<file path="src/rtl/timer_ctrl.sv">
// Programmable timer: prescaled up-counter with compare match, one-shot or auto-reload,
// configured through a single-cycle memory-mapped register port.
//
// state | meaning
// IDLE  | counter and prescaler hold, waiting for EN
// RUN   | prescaler advances every cycle, counter steps on each tick
// DONE  | one-shot match reached, everything holds until software acts
module timer_ctrl #(
    parameter int WIDTH   = 32,
    parameter int PRESC_W = 16
) (
    input  logic        clk,
    input  logic        rst,
    input  logic        sel,
    input  logic        we,
    input  logic [4:0]  addr,
    input  logic [31:0] wdata,
    output logic [31:0] rdata,
    output logic        irq,
    output logic        running
);

    typedef enum logic [1:0] {IDLE, RUN, DONE} state_t;

    state_t               state, state_n;
    logic                 ctrl_en, ctrl_auto, ctrl_ie;
    logic [PRESC_W-1:0]   presc, pcnt;
    logic [WIDTH-1:0]     cmp, count;
    logic                 match;

    logic wr, wr_ctrl, wr_presc, wr_cmp, wr_count, wr_status;
    logic tick_raw, tick, match_tick, inc;
    logic unused_addr;

    assign unused_addr = ^addr[1:0];

    assign wr        = sel & we;
    assign wr_ctrl   = wr && (addr[4:2] == 3'd0);
    assign wr_presc  = wr && (addr[4:2] == 3'd1);
    assign wr_cmp    = wr && (addr[4:2] == 3'd2);
    assign wr_count  = wr && (addr[4:2] == 3'd3);
    assign wr_status = wr && (addr[4:2] == 3'd4);

    // A COUNT write or a stopping CTRL write in the tick cycle swallows the tick.
    assign tick_raw   = (state == RUN) && (pcnt == presc);
    assign tick       = tick_raw && !wr_count && !(wr_ctrl && !wdata[0]);
    assign match_tick = tick && (count == cmp);
    assign inc        = tick && (count != cmp);

    always_ff @(posedge clk) begin
        if (rst) state <= IDLE;
        else     state <= state_n;
    end

    always_comb begin
        state_n = state;
        case (state)
            IDLE: if (wr_ctrl && wdata[0]) state_n = RUN;
            RUN: begin
                if (wr_ctrl && !wdata[0])                      state_n = IDLE;
                else if (match_tick && !ctrl_auto && !wr_ctrl) state_n = DONE;
            end
            DONE: begin
                if (wr_ctrl)                       state_n = wdata[0] ? RUN : IDLE;
                else if (wr_status && wdata[0])    state_n = IDLE;
            end
            default: state_n = IDLE;
        endcase
    end

    always_comb begin
        running = (state == RUN);
    end

    always_ff @(posedge clk) begin
        if (rst) begin
            ctrl_en   <= 1'b0;
            ctrl_auto <= 1'b0;
            ctrl_ie   <= 1'b0;
            presc     <= '0;
            cmp       <= '0;
            count     <= '0;
            pcnt      <= '0;
            match     <= 1'b0;
        end else begin
            if (wr_ctrl) begin
                ctrl_en   <= wdata[0];
                ctrl_auto <= wdata[1];
                ctrl_ie   <= wdata[2];
            end else if (match_tick && !ctrl_auto) begin
                ctrl_en <= 1'b0;
            end

            if (wr_presc) presc <= PRESC_W'(wdata);
            if (wr_cmp)   cmp   <= WIDTH'(wdata);

            if (wr_count)                              pcnt <= '0;
            else if (wr_ctrl && wdata[0] && state != RUN) pcnt <= '0;
            else if (state == RUN)                     pcnt <= tick_raw ? '0 : pcnt + PRESC_W'(1);

            if (wr_count)                     count <= WIDTH'(wdata);
            else if (match_tick && ctrl_auto) count <= '0;
            else if (inc)                     count <= count + WIDTH'(1);

            // A new match beats a simultaneous software clear.
            if (match_tick)                 match <= 1'b1;
            else if (wr_status && wdata[0]) match <= 1'b0;
        end
    end

    assign irq = match & ctrl_ie;

    always_comb begin
        rdata = '0;
        if (sel && !we) begin
            case (addr[4:2])
                3'd0:    rdata = {29'b0, ctrl_ie, ctrl_auto, ctrl_en};
                3'd1:    rdata = 32'(presc);
                3'd2:    rdata = 32'(cmp);
                3'd3:    rdata = 32'(count);
                3'd4:    rdata = {31'b0, match};
                default: rdata = '0;
            endcase
        end
    end

endmodule

</file>
<file path="config.mk">
export PLATFORM = asap7
export DESIGN_NAME = timer_ctrl
export DESIGN_NICKNAME = d
export VERILOG_FILES = /design/src/rtl/timer_ctrl.sv
export SDC_FILE = /design/constraint.sdc
export NUM_CORES = 1
export LEC_CHECK = 0
export BUFFER_PORTS_ARGS = -buffer_cell BUFx4_ASAP7_75t_R
export CELL_PAD_IN_SITES_DETAIL_PLACEMENT = 1
export CELL_PAD_IN_SITES_GLOBAL_PLACEMENT = 2
export CORE_MARGIN = 1
export CORE_UTILIZATION = 30
export CORNER = WC
export DETAILED_ROUTE_END_ITERATION = 10
export PLACE_DENSITY = 0.68
export SLEW_MARGIN = 20
export SYNTH_ARGS = -nofsm -noshare
export SYNTH_HDL_FRONTEND = slang
export SYNTH_SLANG_ARGS = --single-unit
</file>
<file path="constraint.sdc">
# times in ps, capacitances in fF
create_clock -name clk -period 1040 [get_ports clk]
set_clock_uncertainty 15 [all_clocks]
set_input_delay 52 -clock clk [delete_from_list [all_inputs] [get_ports clk]]
set_output_delay 52 -clock clk [all_outputs]
set_load 3 [all_outputs]
</file>
# Word-level counts from Yosys, hierarchy flattened
# Cells that the tools add are included.
[totals]
regBits = 102
in_bits = 41
elab_cells = 74
[op_classes]
addsub = 2
n_eq_ne = 13
mux = 17
n_bitwise = 2
reduce_logical = 31
[ops]
columns = ["cell", "count"]
rows = [
  ["$pmux 32 s5", 1],
  ["$mux 32", 4],
  ["$add 32x1->32 const B", 1],
  ["$eq 32x32->1", 1],
  ["$ne 32x32->1", 1],
  ["$logic_and 1x1->1", 18],
  ["$add 16x1->16 const B", 1],
  ["$eq 16x16->1", 1],
  ["$mux 16", 1],
  ["$mux 2", 5],
  ["$eq 3x2->1 const B", 2],
  ["$logic_not 1->1", 6],
  ["$pmux 2 s3", 1],
  ["$mux 1", 5],
  ["$reduce_bool 2->1", 2],
  ["$eq 3x1->1 const B", 1],
  ["$eq 3x3->1 const B", 1],
  ["$logic_not 3->1", 1],
  ["$ne 3x1->1 const B", 1],
  ["$ne 3x3->1 const B", 1],
  ["$reduce_and 3->1", 1],
  ["$reduce_bool 3->1", 1],
  ["$reduce_or 3->1", 1],
  ["$and 1x1->1", 2],
  ["5 further kinds", 5],
]

# Depth between registers and ports, before layout
# Gate-level depths: netlist of the first run.
[logic_depth]
depth_word = 11
ltp_mapped = 11
ltp_nobuf = 8

# Worst setup path before layout of the first run
# Ideal clock, no wire load.
[synth_path]
path_type = "register -> register"
from = "register count[4]"
to = "register count[31]"
t_arrival_ps = 595.9
required_ps = 1017.1
path_slack_ps = 421.2
stages_incl_launch_ff = 11
n_path_buf = 3
period_less_slack_ps = 618.8
cell_sequence = "DFFHQNx1 OR5x2 OR3x1 BUFx6f OR3x1 BUFx6f OR3x1 OR3x1 AO32x1 OA211x2 BUFx6f"
[synth_between]
elab_chain_cells = 5
word_cells_on_any_way = 10
[synth_lines]
columns = ["element", "line", "text"]
rows = [
  ["from (decl)", "28", "logic [WIDTH-1:0] cmp, count;"],
  ["from (signal assigned)", "101", "if (wr_count) count <= WIDTH'(wdata);"],
  ["from (signal assigned)", "103", "else if (inc) count <= count + WIDTH'(1);"],
  ["parallel branches: the longest is 5 deep, another holds $add 32x1->32", "--", ""],
]
# Parallel ways; which one is timed is not known. The select of a mux whose other input is x is not followed.
# A chain may end at the register's enable or synchronous reset.

# Final worst setup path of the first run
[layout_path]
from = "register count[0]"
to = "register count[31]"
# The elaborated chain is that of the path after synthesis.

==> results.rst, run 1 <==
.. list-table::
   :header-rows: 1

   * - Metric
     - Value
   * - Status
     - finished clean
   * - Overall die area
     - 417 sq um
   * - FMAX
     - 1470 MHz
   * - Crit share post-route
     - 0.656
   * - Max-slew headroom
     - 0.281
   * - Effective utilization at floorplan
     - 0.307
   * - Fraction of layout instances using a drive strength above 1
     - 0.423
   * - Worst-path clk slew
     - 47 ps
   * - Number of storage elements in the synthesis netlist
     - around 100
   * - Tot Pwr
     - 0.000183 W
   * - Number of fill cells in the layout
     - 1899
   * - Warnings from Yosys
     - 1
   * - Area leader, netlist
     - DFFHQNx1_ASAP7_75t_R
   * - Final-report setup violation count
     - 0
   * - Unrepaired setup endpoints after global routing
     - no
   * - Startpoint of the worst-slack reg-to-reg timing path
     - count[0]
   * - Leakage component of the power
     - 1530 nW
   * - Data required time of the critical path
     - 1124 ps
   * - TritonCTS Buffers
     - 9
   * - Row Count
     - 67
   * - Worst R2R End
     - count[31]
   * - Mean Syn Cell Area
     - roughly 0.12 sq um
   * - Most common cell in the synthesized netlist
     - BUFx2_ASAP7_75t_R
   * - Depth of the CTS H-tree
     - 3
   * - Max-Cap Viols
     - 0
   * - Critical path arrival
     - roughly 770 ps
   * - Maximum clock path buffer count
     - 2
   * - Core Area
     - 332 sq um
   * - Ranking of synthesized cells by area
     - DFFHQNx1_ASAP7_75t_R, OA211x2_ASAP7_75t_R, NAND2x1_ASAP7_75t_R, BUFx2_ASAP7_75t_R, XOR2x2_ASAP7_75t_R
   * - Switching share of power
     - 0.254
   * - Flop pwr share
     - 0.523
   * - Total length of routed M3 wires
     - 1.22 mm
   * - Antenna violation net count after detailed routing
     - 0
   * - Ports
     - 75
   * - # clock sinks
     - 102
   * - Measured slew at the worst slew-check pin
     - 230 ps
   * - First-pass detailed-route iteration total
     - 4
   * - Primary FF master, synth
     - DFFHQNx1_ASAP7_75t_R
   * - Detailed-routing wirelength on M2
     - 1.17 mm
   * - Worst Reg-to-Reg Cells
     - 7
   * - WHS Endpoint
     - state[0]
   * - CTS tree
     - built
   * - Reported net switching power
     - 0.0000463 W
   * - Count of distinct cell types in the synthesized netlist
     - 37
   * - Global-route wire length before repair
     - 3.86 mm
   * - Net count after synthesis
     - 858
   * - Fin Setup TNS
     - 0 ps
   * - Kind of path behind the tightest hold check
     - in2reg
   * - Gr ovfl total
     - 0
   * - Worst-Skew Late Latency
     - between 100 and 150 ps
   * - Total routing usage reported by global routing
     - 0.0757
   * - Part of the power in the clock network
     - 0.327
   * - Power density cells
     - 1690 nW/um^2
   * - Number of I/O port buffers
     - 72
   * - DRC errors left
     - 0
   * - Die boundary width
     - 20.4 um
   * - Detailed placement HPWL
     - 1.85 mm
   * - Starting DRT DRC Count
     - about 210
   * - Worst Hold Launch
     - rst
   * - Vias/cell
     - 7.63
   * - Internal power
     - between 0.0001 and 0.00015 W
   * - Routability cong.
     - 0.545
   * - CP Launch Type
     - flop
   * - Relative contribution of combinational cells to total power
     - 0.150
   * - DIE HEIGHT
     - 20.4 um
   * - Final nets
     - 851
   * - Maximum fanout along the worst path
     - 11
   * - Synth async-reset ratio
     - 0
   * - Clock Root Buffer
     - BUFx4_ASAP7_75t_R
   * - Area Overhead vs Synth
     - 6.00%
   * - Startpoint-to-endpoint class of the critical path
     - reg2reg
   * - Cell depth of the worst min-delay path
     - 3
   * - Mean routed wirelength per cell
     - 2.72 um
   * - Reg2Reg Setup Slack
     - 357 ps
   * - Number of global-route vias before repair
     - 6715
   * - Sequential area share after synthesis
     - 0.292
   * - Maximum number of pins on one net before global-route repair
     - 45
   * - Crit path capture type
     - flop
   * - Worst VDD drop
     - 0.683 mV
   * - Top cells by count, synth
     - BUFx2_ASAP7_75t_R, DFFHQNx1_ASAP7_75t_R, NAND2x1_ASAP7_75t_R, OA211x2_ASAP7_75t_R, INVx1_ASAP7_75t_R
   * - Number of failing hold endpoints at the final stage
     - 0
   * - Length of routed M4 wiring
     - between 100 and 150 um
   * - Post-Synthesis Cell Area
     - 102 sq um
   * - Antenna Cells
     - 0
   * - Start point of the critical path
     - count[0]
   * - Share of the synthesized area in the top cell type
     - 0.292
   * - Detailed-route via count
     - between 7000 and 8000
   * - Aggregate routed wire length
     - 2.58 mm
   * - Max-slew violation count
     - 0
   * - Synthesized netlist cell count
     - 817
   * - Min cycle time layout
     - 683 ps
==> how the worst max path moves through the flow <==
stage                endpoint  slack [ps]
floorplan           count[31]         421
global placement    count[13]         363
detailed placement  count[13]         361
CTS                 count[31]         358
global route        count[31]         341
finish              count[31]         357
==> layout make-up <==
type	count	area [sq um]	area share
multi-input combinational	533	59.7	0.553
sequential	102	29.7	0.276
clock inverter	1	0.0729	0.000675
tap	134	3.91	0.0362
clock buffer	14	1.95	0.0181
inverter	52	2.29	0.0212
timing repair buffer	112	10.3	0.0954
==> timing repair <==
item | in CTS | in global routing
hold buffers | 33 | 0
setup buffers | 0 | 0
endpoints found under the setup margin | 0 | 0
hold endpoints to repair | 61 | 0
gates resized for setup | 0 | 0
==> metrics by stage <==
stage / hold WS (ps) / setup slack [ps] / utilization / std cells / instance area [sq um]
2_1_floorplan: 50.6 / 421 / - / 817 / 102
3_3_place_gp: 91.6 / 363 / 0.312 / 900 / 104
3_5_place_dp: 90.6 / 361 / 0.312 / 900 / 104
4_1_cts: 4.37 / 358 / 0.325 / 948 / 108
5_1_grt: 2.77 / 341 / 0.325 / 948 / 108
6_report: 10.5 / 357 / 0.325 / 948 / 108
==> registers in the layout, indices dropped and copies added (netlist names) <==
| name | flops |
|---|---|
| cmp | 32 |
| count | 32 |
| pcnt | 16 |
| presc | 16 |
| state | 2 |
| ctrl_auto | 1 |
| ctrl_en | 1 |
| ctrl_ie | 1 |
| match | 1 |
==> logic make-up after synthesis <==
family,share of synthesized area
DFF,0.292
AOI/OAI and AO/OA,0.255
xor gates and xnor gates,0.0954
buffers and inverters,0.122
and+or+nand+nor,0.236
==> critical path: stages (launching register included) <==
cell and delay (ps):
DFFHQNx1_ASAP7_75t_R 134, OR5x2_ASAP7_75t_R 106, OR3x1_ASAP7_75t_R 94, OR3x1_ASAP7_75t_R 107, OR3x1_ASAP7_75t_R 81, OR3x1_ASAP7_75t_R 49, AO32x1_ASAP7_75t_R 44, OA211x2_ASAP7_75t_R 49
==> power by group through the flow <==
stage / sequential [W] / combinational, W / clock [W]
final: 0.0000956 / 0.0000274 / 0.0000596
after global routing: 0.0000957 / 0.0000288 / 0.0000630
after CTS: 0.0000956 / 0.0000277 / 0.0000605
after detailed placement: 0.0000996 / 0.0000259 / 0
after global placement: 0.0000996 / 0.0000258 / 0
after floorplan: 0.0000991 / 0.0000212 / 0
==> layer usage <==
metal / vias to the layer above / part of all wire / global-route usage
M1: 2791 / - / -
M2: 4144 / 0.45 / 0.185
M3: 251 / 0.47 / 0.148
M4: 45 / 0.052 / 0.0188
M5: 0 / 0.021 / 0.0149
M6: 0 / 0 / 0
M7: - / 0 / 0
==> cells in the final DEF (no fill, tap or decap), types with 26 or more instances in the layout <==
cell type / instances
BUFx2_ASAP7_75t_R: 39
BUFx4_ASAP7_75t_R: 81
XOR2x2_ASAP7_75t_R: 39
INVx1_ASAP7_75t_R: 51
NOR2x1_ASAP7_75t_R: 48
NAND2x1_ASAP7_75t_R: 96
DFFHQNx1_ASAP7_75t_R: 102
OA21x2_ASAP7_75t_R: 26
OA211x2_ASAP7_75t_R: 85
OR3x1_ASAP7_75t_R: 39
No activity file was read; power rests on OpenSTA's default activity.
==> inputs of run 2 (changes only) <==
- clock period: 1040 -> 650 ps (I/O delays scaled with it)
==> run 2 against run 1 <==
Total power rose by 53%; sequential power rose by 59%; non-clock buffer count rose by 80; first-iteration DRC count fell by 7.7%; routed wire length rose by 3.7%; register-to-register slack got worse by 320 ps; sequential share of layout area fell by 1.4 points; fmax rose by 12%; worst setup slack got worse by 320 ps; largest cell class unchanged.
==> results.rst, run 2 (same netlist as run 1, synthesis figures left out) <==
.. list-table::
   :header-rows: 1

   * - Metric
     - Value
   * - Delay of the slowest critical-path stage
     - 120 ps
   * - Commonest non-fill, non-tap cell in the layout
     - BUFx2_ASAP7_75t_R
   * - Aggregate routed wire length
     - 2.67 mm
   * - Most used cells in the layout excluding fill and tap cells
     - BUFx2_ASAP7_75t_R, DFFHQNx1_ASAP7_75t_R, NAND2x1_ASAP7_75t_R, OA211x2_ASAP7_75t_R, BUFx4_ASAP7_75t_R
   * - DRC errors left
     - 0
   * - Worst Path Buf+Inv
     - 0
   * - Die boundary width
     - 20.4 um
   * - Worst-Skew Late Latency
     - 103 ps
   * - DIE HEIGHT
     - 20.4 um
   * - Leading registers by flop count
     - cmp: 32 flops, count: 32 flops
   * - Min cycle time layout
     - 611 ps
   * - Max-Cap Viols
     - 0
   * - Maximum clock path buffer count
     - 2
   * - Antenna violation net count after detailed routing
     - 0
   * - GR peak layer
     - M2
   * - Starting DRT DRC Count
     - around 190
   * - Non-filler instance count after layout
     - ~1000
   * - Critical path arrival
     - around 690 ps
   * - Max-slew violation count
     - 0
   * - Maximum number of pins on one net before global-route repair
     - 74
   * - M4 Resource Use GR
     - 0.0152
   * - Startpoint-to-endpoint class of the critical path
     - reg2reg
   * - Crit path capture type
     - flop
   * - Unrepaired setup endpoints after global routing
     - no
   * - Data required time of the critical path
     - about 730 ps
   * - Worst VDD drop
     - 0.647 mV
   * - Total routing usage reported by global routing
     - 0.0780
   * - Worst-path clk slew
     - 45 ps
   * - Clock Root Buffer
     - BUFx4_ASAP7_75t_R
   * - Crit share post-route
     - 0.940
   * - Antenna Cells
     - 0
   * - Most Frequent Cell on Critical Path
     - OR4x1_ASAP7_75t_R
   * - Cell with the largest stage delay on the worst path
     - DFFHQNx1_ASAP7_75t_R
   * - Final-report setup violation count
     - 0
   * - TritonCTS Buffers
     - 9
   * - Overall die area
     - 417 sq um
   * - Detailed-route via count
     - about 7600
   * - Mean routed wirelength per cell
     - 2.60 um
   * - Ports
     - 75
   * - Row Count
     - 67
   * - Final nets
     - 931
   * - M3 usage in global routing
     - 0.154
   * - CTS tree
     - built
   * - Status
     - finished clean
   * - Crit-path leading delay family
     - compound AO/OA/AOI/OAI gates
   * - Fraction of layout instances using a drive strength above 1
     - 0.474
   * - Effective utilization at floorplan
     - 0.307
   * - CP Launch Type
     - flop
   * - Gr ovfl total
     - 0
   * - Measured slew at the worst slew-check pin
     - 224 ps
   * - Number of I/O port buffers
     - between 70 and 80
   * - Power density cells
     - 2450 nW/um^2
   * - Global-route wire length before repair
     - 3.98 mm
   * - # clock sinks
     - 102
   * - FMAX
     - between 1500 and 2000 MHz
   * - M2 Track Usage GR
     - 0.194
   * - Vias/cell
     - 7.38
   * - Depth of the CTS H-tree
     - 3
   * - Fin Setup TNS
     - 0 ps
   * - Core Area
     - around 330 sq um
   * - Routability cong.
     - 0.548
   * - Area Overhead vs Synth
     - 11.7%
   * - Maximum fanout along the worst path
     - 25
   * - Number of failing hold endpoints at the final stage
     - 0
   * - Leakage component of the power
     - 1630 nW
   * - Max-slew headroom
     - 0.299
   * - Post-Place Cells
     - about 940
   * - First-pass detailed-route iteration total
     - 4
   * - Gates resized, CTS repair
     - 0
   * - Detailed placement HPWL
     - ~1.9 mm
   * - Number of global-route vias before repair
     - 7074
   * - Cell-by-cell trace of the critical path
     - XOR2x2 -> OR4x1 -> OR4x1 -> OR5x1 -> OA21x2 -> AO221x1 -> OA211x2
   * - Kind of path behind the tightest hold check
     - in2reg
==> run 2: final cells by class <==
cell class,count,area [sq um]
Multi-Input combinational cell,533,59.7
Clock buffer,10,1.04
Clock inverter,5,0.423
Fill cell,1948,218
Sequential cell,102,29.7
Tap cell,134,3.91
Timing Repair Buffer,192,16.7
Inverter,52,2.29
==> run 2: metrics by stage <==
stage / total power [W] / hold slack (ps) / area (sq um) / utilization / setup slack [ps]
floorplan: 0.000191 / 31.1 / 102 / - / 31.2
global placement: 0.000201 / 79.1 / 106 / 0.320 / 51.2
detailed placement: 0.000201 / 79.0 / 106 / 0.320 / 47.5
CTS: 0.000279 / 0.00508 / 112 / 0.338 / 42.5
global route: 0.000287 / 3.31 / 114 / 0.342 / 29.2
finish: 0.000279 / 7.42 / 114 / 0.342 / 39.1
==> run 2: path summary, 6_finish.rpt <==
check | startpoint | end | slack (ps) | cells after the start
max | presc[1] | count[27] | 39 | 7
min | wdata[0] | cmp[0] | 7 | 3
max reg2reg | presc[1] | count[27] | 39 | 7
min reg2reg | pcnt[10] | pcnt[10] | 93 | 1
==> run 2: routing by layer <==
layer,vias up,wire length (um),share of wire
M5,0,50,0.019
M4,44,131,0.049
M3,292,1280,0.48
M6,0,0,0
M2,4305,1210,0.45
M1,2950,-,-
M7,-,0,0
==> run 2: repair_timing <==
item                                   4_1_cts  5_1_grt
hold buffers                                60       14
endpoints found under the hold margin       69       26
setup buffers                                0        0
==> run 2: power by group <==
part / leakage [nW] / switching (W) / internal (W)
sequential: 259 / 0.00000282 / 0.000149
clock: 23.5 / 0.0000531 / 0.0000251
combinational: 1350 / 0.0000226 / 0.0000248
total: 1630 / 0.0000785 / 0.000199
==> run 2: worst min-delay path, delay by kind of cell <==
kind            cells  cell delay (ps)
buf+inv             2               66
compound gates      1               49
==> inputs of run 3 (changes only) <==
- ABC_AREA: not set -> 1
- PLACE_DENSITY: 0.68 -> 0.69
==> run 3 against run 2 <==
Via count is 9.0% higher; largest cell class unchanged; clock power is 22% higher; flip-flop and latch count stayed put; worst hold slack better by 1.7 ps; highest routed layer unchanged; non-clock buffer count is 24 lower; clock-buffer cell count is 5 higher; synthesized cell count is 21% higher.
==> results.rst, run 3 <==
.. list-table::
   :header-rows: 1

   * - Metric
     - Value
   * - Status
     - finished clean
   * - Total routing usage reported by global routing
     - 0.0777
   * - Global-route wire length before repair
     - 4.46 mm
   * - Most Frequent Cell on Critical Path
     - NOR2x1_ASAP7_75t_R
   * - Ranking of synthesized cells by area
     - DFFHQNx1_ASAP7_75t_R, NOR2x1_ASAP7_75t_R, NAND2x1_ASAP7_75t_R, XOR2x2_ASAP7_75t_R, OAI21x1_ASAP7_75t_R
   * - Delay of the slowest critical-path stage
     - 140 ps
   * - Routability cong.
     - about 0.54
   * - Startpoint-to-endpoint class of the critical path
     - reg2reg
   * - Power density cells
     - between 2000 and 3000 nW/um^2
   * - Die boundary width
     - 21.6 um
   * - Area leader, netlist
     - DFFHQNx1_ASAP7_75t_R
   * - Antenna violation net count after detailed routing
     - 0
   * - Cell Area, Placed
     - 123 sq um
   * - Starting DRT DRC Count
     - 71
   * - Fin Setup TNS
     - 0 ps
   * - DRC errors left
     - 0
   * - Commonest non-fill, non-tap cell in the layout
     - INVx1_ASAP7_75t_R
   * - Fraction of the core area covered by cells at the end of the flow
     - 0.343
   * - Number of storage elements in the synthesis netlist
     - 102
   * - Kind of path behind the tightest hold check
     - in2reg
   * - Data required time of the critical path
     - 715 ps
   * - Core Area
     - 380 sq um
   * - Detailed-route via count
     - 8275
   * - Final-report setup violation count
     - 0
   * - Part of the power in the clock network
     - 0.263
   * - CTS tree
     - built
   * - Maximum fanout along the worst path
     - 14
   * - # clock sinks
     - between 100 and 150
   * - Number of I/O port buffers
     - 72
   * - Detailed placement HPWL
     - 2.08 mm
   * - Number of fill cells in the layout
     - 2300
   * - Max-Cap Viols
     - 0
   * - Area Overhead vs Synth
     - 12.9%
   * - Row Count
     - 72
   * - Warnings from Yosys
     - 1
   * - Worst VDD drop
     - just over 0.8 mV
   * - Reg2Reg Setup Slack
     - 66 ps
   * - Worst-path clk slew
     - 45 ps
   * - Final std cell area, no fill
     - 130 sq um
   * - FMAX
     - 1710 MHz
   * - Overall die area
     - 467 sq um
   * - Maximum number of pins on one net before global-route repair
     - 44
   * - Max-slew headroom
     - 0.321
   * - TritonCTS Buffers
     - 9
   * - First-pass detailed-route iteration total
     - 3
   * - Cell with the largest stage delay on the worst path
     - DFFHQNx1_ASAP7_75t_R
   * - Worst hold margin
     - 9.15 ps
   * - Crit share post-route
     - 0.899
   * - Ports
     - 75
   * - Relative contribution of combinational cells to total power
     - 0.289
   * - Gr ovfl total
     - 0
   * - Count of distinct cell types in the synthesized netlist
     - 38
   * - Effective utilization at floorplan
     - 0.303
   * - Antenna Cells
     - 0
   * - Leakage component of the power
     - 1840 nW
   * - Tot Pwr
     - ~0.00036 W
   * - Vias/cell
     - 6.66
   * - Mean Syn Cell Area
     - 0.117 sq um
   * - Switching share of power
     - 0.322
   * - Measured slew at the worst slew-check pin
     - 217 ps
   * - Share of the synthesized area in the top cell type
     - 0.258
   * - Unrepaired setup endpoints after global routing
     - no
   * - Cell depth of the worst min-delay path
     - 5
   * - Depth of the CTS H-tree
     - 3
   * - Synth async-reset ratio
     - 0
   * - Reported net switching power
     - 0.000117 W
   * - Crit path capture type
     - flop
   * - Total area of multi-input combinational cells
     - 73.2 sq um
   * - Worst-Skew Late Latency
     - 103 ps
   * - Leading registers by flop count
     - cmp: 32 flops, count: 32 flops
   * - Max-slew violation count
     - 0
   * - Internal power
     - 0.000244 W
   * - Min cycle time layout
     - 584 ps
   * - WHS Endpoint
     - count[6]
   * - Worst Hold Launch
     - wdata[6]
   * - Detailed-routing wirelength on M2
     - 1.28 mm
   * - CP Launch Type
     - flop
   * - Number of global-route vias before repair
     - 8011
   * - Critical path arrival
     - 650 ps
   * - Cell-by-cell trace of the critical path
     - XOR2x1 -> NOR2x1 -> NAND2x1 -> NOR2x1 -> NAND3x1 -> NOR3x1 -> NAND3x1 -> NAND2x2 -> INVx2 -> BUFx6f -> NOR2x1 -> NOR2x2
   * - Synthesized netlist cell count
     - 988
   * - Top cells by count, synth
     - INVx1_ASAP7_75t_R, NOR2x1_ASAP7_75t_R, DFFHQNx1_ASAP7_75t_R, NAND2x1_ASAP7_75t_R, OA21x2_ASAP7_75t_R
   * - Final nets
     - approximately 1100
   * - Worst Reg-to-Reg Cells
     - 12
   * - Total length of routed M3 wires
     - 1.48 mm
   * - Maximum clock path buffer count
     - 2
   * - Total area of sequential cells
     - 29.7 sq um
   * - Clock Root Buffer
     - BUFx4_ASAP7_75t_R
   * - Most used cells in the layout excluding fill and tap cells
     - INVx1_ASAP7_75t_R, NOR2x1_ASAP7_75t_R, DFFHQNx1_ASAP7_75t_R, NAND2x1_ASAP7_75t_R, BUFx2_ASAP7_75t_R
   * - Startpoint of the worst-slack reg-to-reg timing path
     - pcnt[12]
   * - DIE HEIGHT
     - 21.6 um
   * - Worst R2R End
     - count[17]
   * - Primary FF master, synth
     - DFFHQNx1_ASAP7_75t_R
   * - Net count after synthesis
     - 1029
   * - Mean routed wirelength per cell
     - 2.34 um
   * - Post-Synthesis Cell Area
     - between 100 and 150 sq um
   * - Number of failing hold endpoints at the final stage
     - 0
   * - Setup repair bufs after CTS
     - 0
   * - Aggregate routed wire length
     - 2.91 mm
   * - Flop pwr share
     - 0.448
   * - Length of routed M4 wiring
     - 102 um
   * - Fraction of layout instances using a drive strength above 1
     - 0.362
   * - Sequential area share after synthesis
     - 0.258
   * - Most common cell in the synthesized netlist
     - INVx1_ASAP7_75t_R
run 3: changes by cell type after synthesis, sizes merged, moves of 42 or more:
| cell | before | now |
|---|---|---|
| AND3 | 13 | 65 |
| BUF | 130 | 74 |
| INV | 52 | 148 |
| NOR2 | 48 | 134 |
| OA21 | 26 | 68 |
| OA211 | 85 | 29 |
| OAI21 | 14 | 64 |
run 3: what timing repair did:
item	in CTS	in global routing
endpoints found under the hold margin	79	8
hold buffers	67	8
gates resized for setup	0	0
setup endpoints to repair	0	0
run 3: metrics by stage:
step                      std cells  setup slack (ps)
after floorplan                 988               144
after global placement         1151              65.2
after detailed placement       1151              65.7
after CTS                      1234              60.4
after global routing           1242              29.1
final                          1242              65.7
run 3: kinds of logic (layout without fill, tap and decap cells):
logic type	after synthesis	after routing	synth area share
simple gates	355	355	0.301
compound gates	247	247	0.247
buf+inv	222	332	0.108
flops	102	102	0.258
xor+xnor	62	62	0.0871
run 3: worst max-delay path by stage:
stage / from / cells past startpoint / slack [ps] / endpoint
3_5_place_dp: pcnt[12] / 12 / 66 / count[15]
6_report: pcnt[12] / 12 / 66 / count[17]
3_3_place_gp: pcnt[12] / 12 / 65 / count[15]
4_1_cts: pcnt[12] / 12 / 60 / count[15]
5_1_grt: pcnt[12] / 12 / 29 / count[16]
2_1_floorplan: pcnt[11] / 12 / 144 / count[29]
run 3: power by group through the flow:
| stage | logic [W] | registers, W | clock network (W) |
|---|---|---|---|
| after floorplan | 0.0000833 | 0.000168 | 0 |
| after global placement | 0.0000993 | 0.000169 | 0 |
| after detailed placement | 0.0000998 | 0.000169 | 0 |
| after CTS | 0.000105 | 0.000162 | 0.0000978 |
| after global routing | 0.000111 | 0.000163 | 0.000103 |
| final | 0.000105 | 0.000162 | 0.0000953 |
run 3: cell type report:
type                            count  share of cell area
Tap cell                          144              0.0322
Clock buffer                       15              0.0149
Multi-Input combinational cell    664               0.562
Clock inverter                      1            0.000560
Timing Repair Buffer              168               0.111
Inverter                          148              0.0508
Sequential cell                   102               0.228
run 3: routing by layer:
metal / part of all wire / GRT usage / vias to the layer above
M1: - / - / 3370
M2: 0.44 / 0.183 / 4646
M3: 0.51 / 0.163 / 209
M4: 0.035 / 0.0142 / 50
M5: 0.016 / 0.0158 / 0
M6: 0 / 0 / 0
M7: 0 / 0 / -
run 3: worst max-delay path: cells and delay by family, from the launching register on:
family	cells	cell delay, ps
xor gates and xnor gates	1	56
and+or+nand+nor	9	251
buffers and inverters	2	91
DFF	1	140
